File: config.mk
export PLATFORM = asap7
export DESIGN_NAME = romulus_round_sched_flat
export DESIGN_NICKNAME = d
export VERILOG_FILES = /design/src/rtl/romulus_round_sched_if.sv /design/src/rtl/romulus_round_sched.sv /design/src/flat_wrapper.sv
export SDC_FILE = /design/constraint.sdc
export NUM_CORES = 1
export LEC_CHECK = 0
export BUFFER_PORTS_ARGS = -buffer_cell BUFx2_ASAP7_75t_R
export CORE_MARGIN = 1
export CORE_UTILIZATION = 53
export CORNER = TC
export DETAILED_ROUTE_END_ITERATION = 7
export GPL_TIMING_DRIVEN = 0
export PLACE_DENSITY = 0.79
export SYNTH_ARGS = -nofsm -noshare
export SYNTH_HDL_FRONTEND = slang
export SYNTH_SLANG_ARGS = --single-unit
File: constraint.sdc
# times in ps, capacitances in fF
create_clock -name clk -period 315 [get_ports clk]
set_input_delay 63 -clock clk [delete_from_list [all_inputs] [get_ports clk]]
set_output_delay 63 -clock clk [all_outputs]
set_load 1 [all_outputs]
File: src/rtl/romulus_round_sched_if.sv
// Handshake and datapath-enable bundle between the mode controller and the
// Romulus round scheduler.
interface romulus_round_sched_if #(
    parameter int CLKS_PER_RND = 1,
    parameter int CONSTW       = 6,
    parameter int RNDW         = 6
);
    logic                    start;
    logic                    abort;
    logic                    out_ready;
    logic                    busy;
    logic                    load;
    logic [CLKS_PER_RND-1:0] enrnd;
    logic                    sen;
    logic                    ten;
    logic [CONSTW-1:0]       constant;
    logic [RNDW-1:0]         rnd;
    logic                    out_valid;

    modport master (
        output start, abort, out_ready,
        input  busy, load, enrnd, sen, ten, constant, rnd, out_valid
    );

    modport slave (
        input  start, abort, out_ready,
        output busy, load, enrnd, sen, ten, constant, rnd, out_valid
    );
endinterface

File: src/rtl/romulus_round_sched.sv
// Romulus round scheduler: sequences LOAD, ROUNDS x CLKS_PER_RND round phases and
// a held completion handshake. Optional cancel path: define ROMULUS_SCHED_ABORT_EN.
module romulus_round_sched #(
    parameter int ROUNDS       = 40,
    parameter int CLKS_PER_RND = 1,
    parameter int CONSTW       = 6,
    parameter int RNDW         = 6
) (
    input logic                  clk,
    input logic                  rst,
    romulus_round_sched_if.slave bus
);
    localparam int PHW = (CLKS_PER_RND > 1) ? $clog2(CLKS_PER_RND) : 1;
    localparam logic [PHW-1:0]          PH_LAST  = PHW'(CLKS_PER_RND - 1);
    localparam logic [RNDW-1:0]         RND_LAST = RNDW'(ROUNDS - 1);
    localparam logic [CONSTW-1:0]       RC_INIT  = CONSTW'(1);
    localparam logic [CLKS_PER_RND-1:0] EN_FIRST = CLKS_PER_RND'(1);
    localparam logic                    SEN_ON_FIRST = (PH_LAST == '0);

    typedef enum logic [1:0] {IDLE, LOAD, ROUND, HOLD} state_t;

    state_t                  state;
    logic [PHW-1:0]          phase;
    logic [PHW-1:0]          phase_inc;
    logic [CONSTW-1:0]       rc;
    logic [CONSTW-1:0]       rc_next;
    logic [RNDW-1:0]         rnd_q;
    logic                    busy_q;
    logic                    load_q;
    logic                    sen_q;
    logic [CLKS_PER_RND-1:0] enrnd_q;
    logic                    out_valid_q;
    logic                    abort_act;
    logic                    kill;
    logic                    go_load;
    logic                    go_idle;

`ifdef ROMULUS_SCHED_ABORT_EN
    assign abort_act = bus.abort;
`else
    logic unused_abort;
    assign unused_abort = bus.abort;
    assign abort_act    = 1'b0;
`endif

    assign phase_inc = phase + PHW'(1);
    assign rc_next   = {rc[CONSTW-2:0], rc[CONSTW-1] ^ rc[CONSTW-2] ^ 1'b1};

    // abort outranks both start and the completion handshake
    assign kill    = abort_act && (state != IDLE);
    assign go_load = ((state == IDLE) && bus.start && !abort_act) ||
                     ((state == HOLD) && bus.out_ready && bus.start);
    assign go_idle = kill || ((state == HOLD) && bus.out_ready && !bus.start);

    always_ff @(posedge clk or posedge rst) begin
        if (rst) begin
            state       <= IDLE;
            phase       <= '0;
            rc          <= '0;
            rnd_q       <= '0;
            busy_q      <= 1'b0;
            load_q      <= 1'b0;
            sen_q       <= 1'b0;
            enrnd_q     <= '0;
            out_valid_q <= 1'b0;
        end else begin
            load_q  <= 1'b0;
            sen_q   <= 1'b0;
            enrnd_q <= '0;
            if (go_idle) begin
                state       <= IDLE;
                phase       <= '0;
                rc          <= '0;
                rnd_q       <= '0;
                busy_q      <= 1'b0;
                out_valid_q <= 1'b0;
            end else if (go_load) begin
                state       <= LOAD;
                phase       <= '0;
                rc          <= RC_INIT;
                rnd_q       <= '0;
                busy_q      <= 1'b1;
                load_q      <= 1'b1;
                out_valid_q <= 1'b0;
            end else begin
                // Outputs are set from the upcoming phase so they stay registered.
                case (state)
                    LOAD: begin
                        state   <= ROUND;
                        enrnd_q <= EN_FIRST;
                        sen_q   <= SEN_ON_FIRST;
                    end
                    ROUND: begin
                        if (phase == PH_LAST) begin
                            phase <= '0;
                            rc    <= rc_next;
                            if (rnd_q == RND_LAST) begin
                                state       <= HOLD;
                                out_valid_q <= 1'b1;
                            end else begin
                                rnd_q   <= rnd_q + RNDW'(1);
                                enrnd_q <= EN_FIRST;
                                sen_q   <= SEN_ON_FIRST;
                            end
                        end else begin
                            phase   <= phase_inc;
                            enrnd_q <= enrnd_q << 1;
                            sen_q   <= (phase_inc == PH_LAST);
                        end
                    end
                    default: ;
                endcase
            end
        end
    end

    assign bus.busy      = busy_q;
    assign bus.load      = load_q;
    assign bus.enrnd     = enrnd_q;
    assign bus.sen       = sen_q;
    assign bus.ten       = sen_q;
    assign bus.constant  = rc;
    assign bus.rnd       = rnd_q;
    assign bus.out_valid = out_valid_q;
endmodule
File: src/flat_wrapper.sv
// flat-port wrapper written by rule: the top's interface ports become plain ports
module romulus_round_sched_flat 
#(
    parameter int ROUNDS       = 40,
    parameter int CLKS_PER_RND = 1,
    parameter int CONSTW       = 6,
    parameter int RNDW         = 6
)
  (clk, rst, bus_start, bus_abort, bus_out_ready, bus_busy, bus_load, bus_enrnd, bus_sen, bus_ten, bus_constant, bus_rnd, bus_out_valid);
  romulus_round_sched_if #(.CLKS_PER_RND(CLKS_PER_RND), .CONSTW(CONSTW), .RNDW(RNDW)) bus_i ();
  input logic clk;
  input logic rst;
  input wire logic [$bits(bus_i.start)-1:0] bus_start;
  input wire logic [$bits(bus_i.abort)-1:0] bus_abort;
  input wire logic [$bits(bus_i.out_ready)-1:0] bus_out_ready;
  output wire logic [$bits(bus_i.busy)-1:0] bus_busy;
  output wire logic [$bits(bus_i.load)-1:0] bus_load;
  output wire logic [$bits(bus_i.enrnd)-1:0] bus_enrnd;
  output wire logic [$bits(bus_i.sen)-1:0] bus_sen;
  output wire logic [$bits(bus_i.ten)-1:0] bus_ten;
  output wire logic [$bits(bus_i.constant)-1:0] bus_constant;
  output wire logic [$bits(bus_i.rnd)-1:0] bus_rnd;
  output wire logic [$bits(bus_i.out_valid)-1:0] bus_out_valid;
  assign bus_i.start = bus_start;
  assign bus_i.abort = bus_abort;
  assign bus_i.out_ready = bus_out_ready;
  assign bus_busy = bus_i.busy;
  assign bus_load = bus_i.load;
  assign bus_enrnd = bus_i.enrnd;
  assign bus_sen = bus_i.sen;
  assign bus_ten = bus_i.ten;
  assign bus_constant = bus_i.constant;
  assign bus_rnd = bus_i.rnd;
  assign bus_out_valid = bus_i.out_valid;
  romulus_round_sched #(.ROUNDS(ROUNDS), .CLKS_PER_RND(CLKS_PER_RND), .CONSTW(CONSTW), .RNDW(RNDW)) u_core (.clk(clk), .rst(rst), .bus(bus_i));
endmodule
## Word level (Yosys, flattened, before mapping)

Index checks and enable logic that the tools add are counted.

- Memories: 0
- Register bits: 20
- Output and inout bits: 18
- RAM bits: 0
- Memory bits (read-only): 0
- Bits in latches: 0

- Equality and inequality tests: 8
- Div/mod/pow operators: 0
- Mux-type cells: 36
- $add $sub $neg: 2
- Shift operators: 0
- Multiply operators: 0
- Magnitude comparators: 0
- Reductions and logical operators: 15
- Bitwise operators: 3

Operator list:

| cell | count |
|---|---|
| two-way mux 6 bit | 9 |
| two-way mux 1 bit | 20 |
| AND reduction 3 bit | 3 |
| two-way mux 2 bit | 4 |
| adder 6 x 1 -> 6 bit (second input constant) | 1 |
| equality test 6 bit (second input constant) | 1 |
| nonzero test 3 bit | 2 |
| equality test 2 bit (second input constant) | 2 |
| logical AND 1 bit | 4 |
| != test 4 x 1 -> 1 bit (second input constant) | 1 |
| != test 4 bit (second input constant) | 1 |
| case mux 1 bit (2 select lines) | 2 |
| case mux 2 bit (2 select lines) | 1 |
| nonzero test 4 bit | 1 |
| != test 3 x 1 -> 1 bit (second input constant) | 1 |
| != test 3 bit (second input constant) | 1 |
| equality test 2 x 1 -> 1 bit (second input constant) | 1 |
| logical NOT 2 bit | 1 |
| inverter 1 bit | 2 |
| AND reduction 2 bit | 1 |
| nonzero test 2 bit | 1 |
| adder 1 bit (second input constant) | 1 |
| logical NOT 1 bit | 1 |
| logical OR 1 bit | 1 |
| XOR 1 bit | 1 |

## Logic depth before layout (Yosys ltp)

Gate-level depths: netlist of run 1.

- Depth after elaboration: 6
- Gate-level depth with buffers: 5
- Mapped depth without buffers: 4

## Worst setup path before layout of run 1

No wires, ideal clock.

- Path kind: register to register
- Start point: register u_core.rnd_q[0] (netlist: u_core.bus.rnd[0])
- End point: register u_core.rnd_q[5] (netlist: u_core.bus.rnd[5])
- Buffers on the path: 0
- Arrival time: 207.6 ps
- Cell stages (with the launch flop): 5
- Period minus slack after synthesis: 226.2 ps
- Library setup time: 18.6 ps
- Path slack: 88.8 ps
- Required time: 296.4 ps
- Cells stage by stage: DFFASRHQNx1 -> OR3x1 -> OR5x1 -> XNOR2x1 -> AND2x4

- Cells in the longest elaborated chain, start to end: 6
- Elaborated cells between the ends (all ways): 9
- Classes of those cells: add/sub (1); eq/ne (2); mux (5); reduce/logical (1)

Ends and longest elaborated chain:

| what | line | text |
|---|---|---|
| from (decl) | romulus_round_sched.sv:27 | `logic [RNDW-1:0] rnd_q;` |
| from (signal assigned) | romulus_round_sched.sv:101 | `rnd_q <= rnd_q + RNDW'(1);` |
| adder 6 x 1 -> 6 bit | romulus_round_sched.sv:101 |  |
| two-way mux 6 bit | romulus_round_sched.sv:97 | `if (rnd_q == RND_LAST) begin` |
| two-way mux 6 bit | romulus_round_sched.sv:94 | `if (phase == PH_LAST) begin` |
| two-way mux 6 bit | romulus_round_sched.sv:87 | `case (state)` |
| two-way mux 6 bit | romulus_round_sched.sv:77 | `end else if (go_load) begin` |
| two-way mux 6 bit | romulus_round_sched.sv:70 | `if (go_idle) begin` |

Parallel ways exist; a longest one is shown, timed or not. The select of a mux whose other input is x is not followed.
A chain may end at the register's enable or synchronous reset.

## Worst setup path after layout of run 1

- Start point: register u_core.rnd_q[0] (netlist: u_core.bus.rnd[0])
- End point: output port bus_rnd[0]

RTL lines:

| what | line | text |
|---|---|---|
| to (decl) | flat_wrapper.sv:22 | `output wire logic [$bits(bus_i.rnd)-1:0] bus_rnd;` |

No word-level cell between the ends.

==> results of run 1 <==
-- cells by family after synthesis --
logic type / synth area share
AND/OR/NAND/NOR: 0.208
other: 0.00323
XOR/XNOR: 0.0247
AO/OA/AOI/OAI: 0.167
buffers and inverters: 0.0946
flip-flops: 0.503
-- critical path, delay by kind of cell (launching register included) --
family	cells	cell delay, ps
flip-flops	1	86
buffers and inverters	2	53
-- flip-flops by register name (all words and copies together), names as in the netlist --
| signal | cells |
|---|---|
| u_core.bus.enrnd | 1 |
| u_core.bus.rnd | 6 |
| u_core.state | 2 |
| u_core.bus.out_valid | 1 |
| u_core.bus.constant | 6 |
| u_core.bus.busy | 1 |
| u_core.bus.load | 1 |
-- metal layers --
layer	wire length, um	vias up
M3	122	42
M6	0	0
M7	0	-
M4	15	16
M2	90	520
M5	8	0
M1	-	368
-- synthesized netlist by cell type --
library cell / number
DFFASRHQNx1: 18
INVx1: 17
AND2x2: 5
AO21x1: 5
OA21x2: 5
OAI22x1: 5
AND3x1: 4
NOR2x1: 4
OR3x1: 4
BUFx2: 3
INVx2: 3
OA211x2: 3
NAND2x1: 2
OR2x2: 2
AND2x4: 1
AND3x2: 1
AND4x1: 1
AO31x2: 1
BUFx6f: 1
NOR3x1: 1
OR4x1: 1
OR4x2: 1
OR5x1: 1
OR5x2: 1
TIEHIx1: 1
XNOR2x1: 1
XNOR2x2: 1
-- area by class of cell --
type	count	area, sq um
multi-input cells	50	5.41
well taps	36	1.05
plain buffers	4	0.365
inverters	20	0.919
clock buffers	4	0.394
fillers	146	7.13
flip-flops and latches	18	6.82
tie cells	18	0.787
repair buffers	21	1.53
-- path summary, 6_finish.rpt --
kind,start,to,cells past startpoint
max,u_core.bus.rnd[0],bus_rnd[0],2
min,bus_start,u_core.bus.load,2
max reg2reg,u_core.state[1],u_core.bus.rnd[2],4
min reg2reg,u_core.bus.constant[0],u_core.bus.constant[1],1
max in group asynchronous,rst,u_core.bus.rnd[3],2
min in group asynchronous,rst,u_core.bus.constant[3],2
-- power breakdown --
group / total, W / internal [W] / leakage, nW / switching (W)
logic: 0.000168 / 0.0000871 / 8.20 / 0.0000811
registers: 0.000127 / 0.0000970 / 2.95 / 0.0000302
clock network: 0.0000414 / 0.0000204 / 0.443 / 0.0000210
total: 0.000337 / 0.000205 / 11.6 / 0.000132
-- stage by stage --
stage                     setup WS, ps  cell area [sq um]  utilization  power [W]
after floorplan                   88.8               14.3            -   0.000254
after global placement            76.4               16.9        0.692   0.000294
after detailed placement          71.2               16.9        0.692   0.000298
after CTS                         66.9               17.3        0.708   0.000339
after global routing              60.1               17.3        0.708   0.000350
final                             66.8               17.3        0.708   0.000337
==> results by group, run 1 <==
Synthesis
  • Post-synthesis cell type count: 27
  • Synth area leaders: DFFASRHQNx1 50%, INVx1 5.5%, OAI22x1 5.4%, OA21x2 3.8%, AND2x2 3.2%
  • Post-Syn Instances: 93
  • Syn Std Cell Area: 13.6 sq um
  • Synth Register Bits: 18
  • Seq/Total Area, Yosys: 0.503
  • Yosys top cell by area: DFFASRHQNx1
  • Post-synth top area share: 0.503
  • Yosys warning count: 1
  • Synth Area per Inst: 0.146 sq um

STA
  • Slew Limit Fails: 0
  • WHS: 36.0 ps
  • Fin. Hold Viols: 0
  • Fmax: 4030 MHz
  • Setup violators final: 0
  • Slew margin rel.: 0.527
  • Fin crit share: 0.788
  • Sum Neg Setup Slack: 0 ps
  • Minimum clock period: 248 ps
  • Clock Skews: 4.12 ps
  • Unrepaired setup endpoints after global routing: false
  • Pin slew with the least headroom to its limit: 151 ps

Critical path
  • Worst path required time: 252 ps
  • Crit path max fanout: 6
  • Max stage delay on crit path: 86 ps
  • Cells along the critical path: INVx1 > BUFx2
  • Crit-path slowest cell: DFFASRHQNx1
  • CP startpoint kind: flip-flop
  • Worst EP arrival: 185 ps
  • Setup slack, reg-to-reg: 69 ps
  • CP endpoint kind: output port
  • Crit path kind: reg2out

Min path
  • Hold crit path type: in2reg

Clock network
  • Setup bufs post-CTS: 0
  • Clk Tree Root Cell: BUFx2
  • Worst-Skew Late Latency: 46 ps
  • Number of CTS-inserted buffers: 3
  • Clock tree from TritonCTS: built
  • Hold bufs inserted after CTS: 0
  • H-tree depth: 1
  • Clock sinks: 18
  • CTS Buffer Depth: 2
  • Gates resized, CTS repair: 0
  • Worst-path clk slew: 32 ps

Route
  • Routed len/inst: 1.39 um
  • DRC viols: 0
  • Vias per cell: 5.53
  • Post-Route WL: 237 um
  • Post-DRT Antenna Nets: 0
  • DRT iter0 DRCs: 37
  • Routed vias: 946
  • Drt first pass iters: 2

GRT
  • Grt ovf: 0
  • First-pass GRT wire length: 396 um
  • M2 GRT Util: 0.124
  • Gr usage total: 0.0619
  • Number of global-route vias before repair: 907
  • GRT busiest layer: M3
  • M4 usage: 0.0217
  • Largest net degree at the start of global routing: 19
  • M3 global-route usage: 0.132

Final layout
  • Final instance count without filler cells: 171
  • Antenna Diode Count: 0
  • Most frequent cells in the layout: 27 x BUFx2, 18 x DFFASRHQNx1, 18 x TIEHIx1
  • Layout area overhead: 27.4%
  • Most common cell after layout, fill and taps aside: BUFx2
  • Final nets: 141
  • Share of layout cells above drive strength 1: 0.393

Floorplanning
  • Placeable Area: 24.4 sq um
  • Full die area: 49.8 sq um
  • Row count: 18
  • # IOs: 23
  • Chip Height: 7.06 um
  • Initial Utilization: 0.556
  • Die Span X: 7.06 um

Power and ir drop
  • Max VDD drop: 7.30 mV
  • Pleak: 11.6 nW
  • Power density over cell area: 19,500 mW/mm^2

Place
  • Buffers on Ports: 21
  • Final HPWL DP: 187 um
  • RePlAce Congestion: 0.487
  • Placed insts: 167

Flow run
  • Maximum Capacitance Violations: 0

Outcome
  • Outcome: complete, no violations
(Power assumes the default switching activity.)
==> run 2, diff against run 1 <==
clock period = 230 ps   (was 315 ps; I/O delays follow)
==> results by group, run 2 (synthesis gave the netlist of run 1 again) <==
Outcome
  • Outcome: finished, violations left
  • Violated checks: setup timing

STA
  • Clock Skews: 3.82 ps
  • Fin. Hold Viols: 0
  • Fmax: 4330 MHz
  • Fin crit share: 1.00
  • Minimum clock period: 231 ps
  • Slew margin rel.: 0.528
  • Setup violators final: 1
  • Setup ws final: -1.09 ps
  • Unrepaired setup endpoints after global routing: true
  • Pin slew with the least headroom to its limit: 151 ps
  • Slew Limit Fails: 0
  • WHS: 19.0 ps

Route
  • Post-DRT Antenna Nets: 0
  • Routed len/inst: 1.41 um
  • Post-Route WL: 260 um
  • Vias per cell: 5.34
  • Routed vias: 983
  • Drt first pass iters: 3
  • DRC viols: 0
  • DRT iter0 DRCs: 14

Critical path
  • Worst path required time: 263 ps
  • Worst EP arrival: 264 ps
  • R2R depth: 4
  • Crit path kind: reg2reg
  • CP endpoint kind: flip-flop
  • Crit path max fanout: 5
  • CP startpoint kind: flip-flop

Power and ir drop
  • Power density over cell area: 27,900 mW/mm^2
  • Max VDD drop: 11.9 mV
  • Pleak: 13.5 nW

Floorplanning
  • Chip Height: 7.06 um
  • Die Span X: 7.06 um
  • # IOs: 23
  • Full die area: 49.8 sq um
  • Row count: 18
  • Placeable Area: 24.4 sq um
  • Initial Utilization: 0.556

Clock network
  • Worst-path clk slew: 32 ps
  • CTS Buffer Depth: 2
  • Clk Tree Root Cell: BUFx2
  • Clock tree from TritonCTS: built
  • H-tree depth: 1
  • Worst-Skew Late Latency: 46 ps
  • Clock sinks: 18
  • Number of CTS-inserted buffers: 3

Place
  • Placed Area: 16.9 sq um
  • Placed insts: 167
  • RePlAce Congestion: 0.487
  • Final HPWL DP: 187 um
  • Buffers on Ports: 21

Final layout
  • Layout area overhead: 37.2%
  • Final nets: 154
  • Most common cell after layout, fill and taps aside: BUFx2
  • Final Core Density: 0.762
  • Share of layout cells above drive strength 1: 0.459
  • Antenna Diode Count: 0
  • Final instance count without filler cells: 184
  • Post-route cell area: 18.6 sq um
  • Most frequent cells in the layout: 27 x BUFx2, 18 x DFFASRHQNx1, 18 x TIEHIx1

GRT
  • Number of global-route vias before repair: 977
  • Gr usage total: 0.0665
  • First-pass GRT wire length: 429 um
  • Largest net degree at the start of global routing: 19
  • Grt ovf: 0

Min path
  • Hold crit path type: in2reg
  • WHS Path Cells: 2

Flow run
  • Maximum Capacitance Violations: 0
run 2: final timing paths:
| path | from | to | slack, ps |
|---|---|---|---|
| max reg2reg | u_core.bus.rnd[0] | u_core.bus.rnd[5] | -1 |
| min in group asynchronous | rst | u_core.bus.constant[3] | 31 |
| min reg2reg | u_core.bus.constant[0] | u_core.bus.constant[1] | 56 |
| max in group asynchronous | rst | u_core.bus.rnd[3] | 170 |
| max | u_core.bus.rnd[0] | u_core.bus.rnd[5] | -1 |
| min | bus_start | u_core.bus.load | 19 |
run 2: routing by layer:
metal,up-vias,wire [um],global-route usage
M4,16,21,0.0217
M5,0,9,0.0247
M2,521,88,0.128
M3,52,140,0.149
M1,394,-,-
M7,-,0,0
M6,0,0,0
run 2: final cells by class:
class                   count  area (sq um)
clock buffers               4         0.394
plain buffers               4         0.365
inverters                  20         0.933
multi-input cells          50          5.47
flip-flops and latches     18          6.82
tie cells                  18         0.787
repair buffers             34          2.78
well taps                  36          1.05
fillers                   136          5.80
run 2: report_power, final:
group	total, W	switching, W	internal [W]
sequential	0.000168	0.0000349	0.000133
combinational	0.000294	0.000133	0.000161
clock	0.0000571	0.0000291	0.0000280
run 2: metrics by stage:
stage	total power [W]	setup slack (ps)	setup TNS (ps)
6_report	0.000519	-1.09	-1.09
5_1_grt	0.000537	-4.68	-30.1
4_1_cts	0.000503	0.175	0
3_5_place_dp	0.000409	-13.8	-49.7
3_3_place_gp	0.000403	-8.57	-27.2
2_1_floorplan	0.000348	3.85	0
run 2: worst max-delay path: stages (launching register included):
cell         delay [ps]
DFFASRHQNx1          85
OR3x1                46
OR5x1                50
XNOR2x1              17
AND2x4               21
run 2: timing repair:
item,4_1_cts,5_1_grt
pin swaps,1,4
resized for setup,1,1
hold buffers,0,0
cloned,0,0
endpoints found under the setup margin,11,11
setup buffers,9,4
==> run 3, diff against run 2 <==
CORE_MARGIN = unset   (was 1)
RECOVER_POWER = 25   (was unset)
SKIP_LAST_GASP = 1   (was unset)
==> results by group, run 3 (synthesis gave the netlist of run 1 again) <==
Floorplanning
  • Row count: 18
  • # IOs: 23
  • Chip Height: 7.06 um
  • Full die area: 49.8 sq um
  • Initial Utilization: 0.556
  • Placeable Area: 24.4 sq um
  • Die Span X: 7.06 um

STA
  • Fin crit share: 1.00
  • Fin. Hold Viols: 0
  • Pin slew with the least headroom to its limit: 151 ps
  • Setup ws final: -1.09 ps
  • Clock Skews: 3.82 ps
  • Fmax: 4330 MHz
  • Minimum clock period: 231 ps
  • Slew Limit Fails: 0
  • Unrepaired setup endpoints after global routing: true
  • Slew margin rel.: 0.528
  • Setup violators final: 1

Final layout
  • Layout area overhead: 37.2%
  • Final Core Density: 0.762
  • Most frequent cells in the layout: 27 x BUFx2, 18 x DFFASRHQNx1, 18 x TIEHIx1
  • Most common cell after layout, fill and taps aside: BUFx2
  • Share of layout cells above drive strength 1: 0.459
  • Final nets: 154
  • Antenna Diode Count: 0
  • Fillcell total: 136
  • Post-route cell area: 18.6 sq um

Route
  • Routed vias: 983
  • Drt first pass iters: 3
  • Vias per cell: 5.34
  • DRT iter0 DRCs: 14
  • DRC viols: 0
  • Post-Route WL: 260 um
  • Routed len/inst: 1.41 um
  • Post-DRT Antenna Nets: 0

Critical path
  • Worst EP arrival: 264 ps
  • Max stage delay on crit path: 85 ps
  • R2R Path End: u_core.bus.rnd[5]
  • Cells along the critical path: OR3x1 > OR5x1 > XNOR2x1 > AND2x4
  • Crit path kind: reg2reg
  • Setup slack, reg-to-reg: -1 ps
  • CP endpoint kind: flip-flop
  • Worst r2r src: u_core.bus.rnd[0]
  • R2R depth: 4
  • Worst path required time: 263 ps
  • CP Buf/Inv Count: 0
  • Crit path max fanout: 5
  • Crit-path slowest cell: DFFASRHQNx1
  • Critical path depth in cells: 4
  • CP startpoint kind: flip-flop
  • CP delay by family, top: simple AND/OR/NAND/NOR gates

Place
  • RePlAce Congestion: 0.487
  • Buffers on Ports: 21
  • Final HPWL DP: 187 um
  • Placed Area: 16.9 sq um

Min path
  • Hold path startpoint: bus_start
  • WHS Path Cells: 2
  • Hold crit path type: in2reg
  • Hold Crit Endpoint: u_core.bus.load

Clock network
  • Clock tree from TritonCTS: built
  • H-tree depth: 1
  • Clk Tree Root Cell: BUFx2
  • Clock sinks: 18
  • Worst-path clk slew: 32 ps
  • CTS Buffer Depth: 2
  • Worst-Skew Late Latency: 46 ps
  • Hold bufs inserted after CTS: 0
  • Number of CTS-inserted buffers: 3

Power and ir drop
  • Max VDD drop: 11.9 mV
  • Power density over cell area: 27,900 mW/mm^2
  • Pleak: 13.5 nW

GRT
  • Gr usage total: 0.0665
  • Largest net degree at the start of global routing: 19
  • First-pass GRT wire length: 429 um
  • Number of global-route vias before repair: 977
  • Grt ovf: 0

Flow run
  • Maximum Capacitance Violations: 0

Outcome
  • Violated checks: setup timing
  • Outcome: finished, violations left
## run 3: cell counts in the layout (fill, tap and decap cells not counted)
No cell type changed its count.
## run 3: worst max-delay path by stage
stage,startpoint,end,slack (ps)
after floorplan,u_core.bus.rnd[0],u_core.bus.rnd[5],4
after global placement,u_core.state[1],u_core.bus.rnd[2],-9
after detailed placement,u_core.state[1],u_core.bus.rnd[2],-14
after CTS,u_core.state[1],u_core.bus.constant[1],0.2
after global routing,u_core.state[1],u_core.bus.constant[2],-5
final,u_core.bus.rnd[0],u_core.bus.rnd[5],-1
## run 3: repair_timing
action	4_1_cts	5_1_grt
gates cloned	0	0
pin swaps	1	4
setup buffers	9	4
endpoints found under the setup margin	11	11
resized for setup	1	1
## run 3: where the power goes
part | leakage, nW | switching (W) | total (W) | internal (W)
clock network | 0.443 | 0.0000291 | 0.0000571 | 0.0000280
logic | 10.1 | 0.000133 | 0.000294 | 0.000161
registers | 2.95 | 0.0000349 | 0.000168 | 0.000133
## run 3: through the flow
step | hold slack, ps | cells | TNS, ps | power (W) | worst slack, ps
floorplan | 51.1 | 110 | 0 | 0.000348 | 3.85
global placement | 57.0 | 167 | -27.2 | 0.000403 | -8.57
detailed placement | 57.3 | 167 | -49.7 | 0.000409 | -13.8
CTS | 18.9 | 180 | 0 | 0.000503 | 0.175
global route | 18.3 | 184 | -30.1 | 0.000537 | -4.68
finish | 19.0 | 184 | -1.09 | 0.000519 | -1.09
## run 3: worst reg2reg max path, delay by kind of cell (launching register included)
family                    cells  stage delay [ps]
xor gates and xnor gates      1               17
DFF                           1               85
and+or+nand+nor               3              117
## run 3: routing by layer
layer | global-route usage | routed length (um)
M5 | 0.0247 | 9
M3 | 0.149 | 140
M7 | 0 | 0
M4 | 0.0217 | 21
M2 | 0.128 | 88
M6 | 0 | 0
## run 3: cell type report
class                   instances  area [sq um]  area share
tie cells                      18         0.787      0.0423
well taps                      36          1.05      0.0564
clock buffers                   4         0.394      0.0212
plain buffers                   4         0.365      0.0196
flip-flops and latches         18          6.82       0.367
multi-input cells              50          5.47       0.294
inverters                      20         0.933      0.0502
repair buffers                 34          2.78       0.150
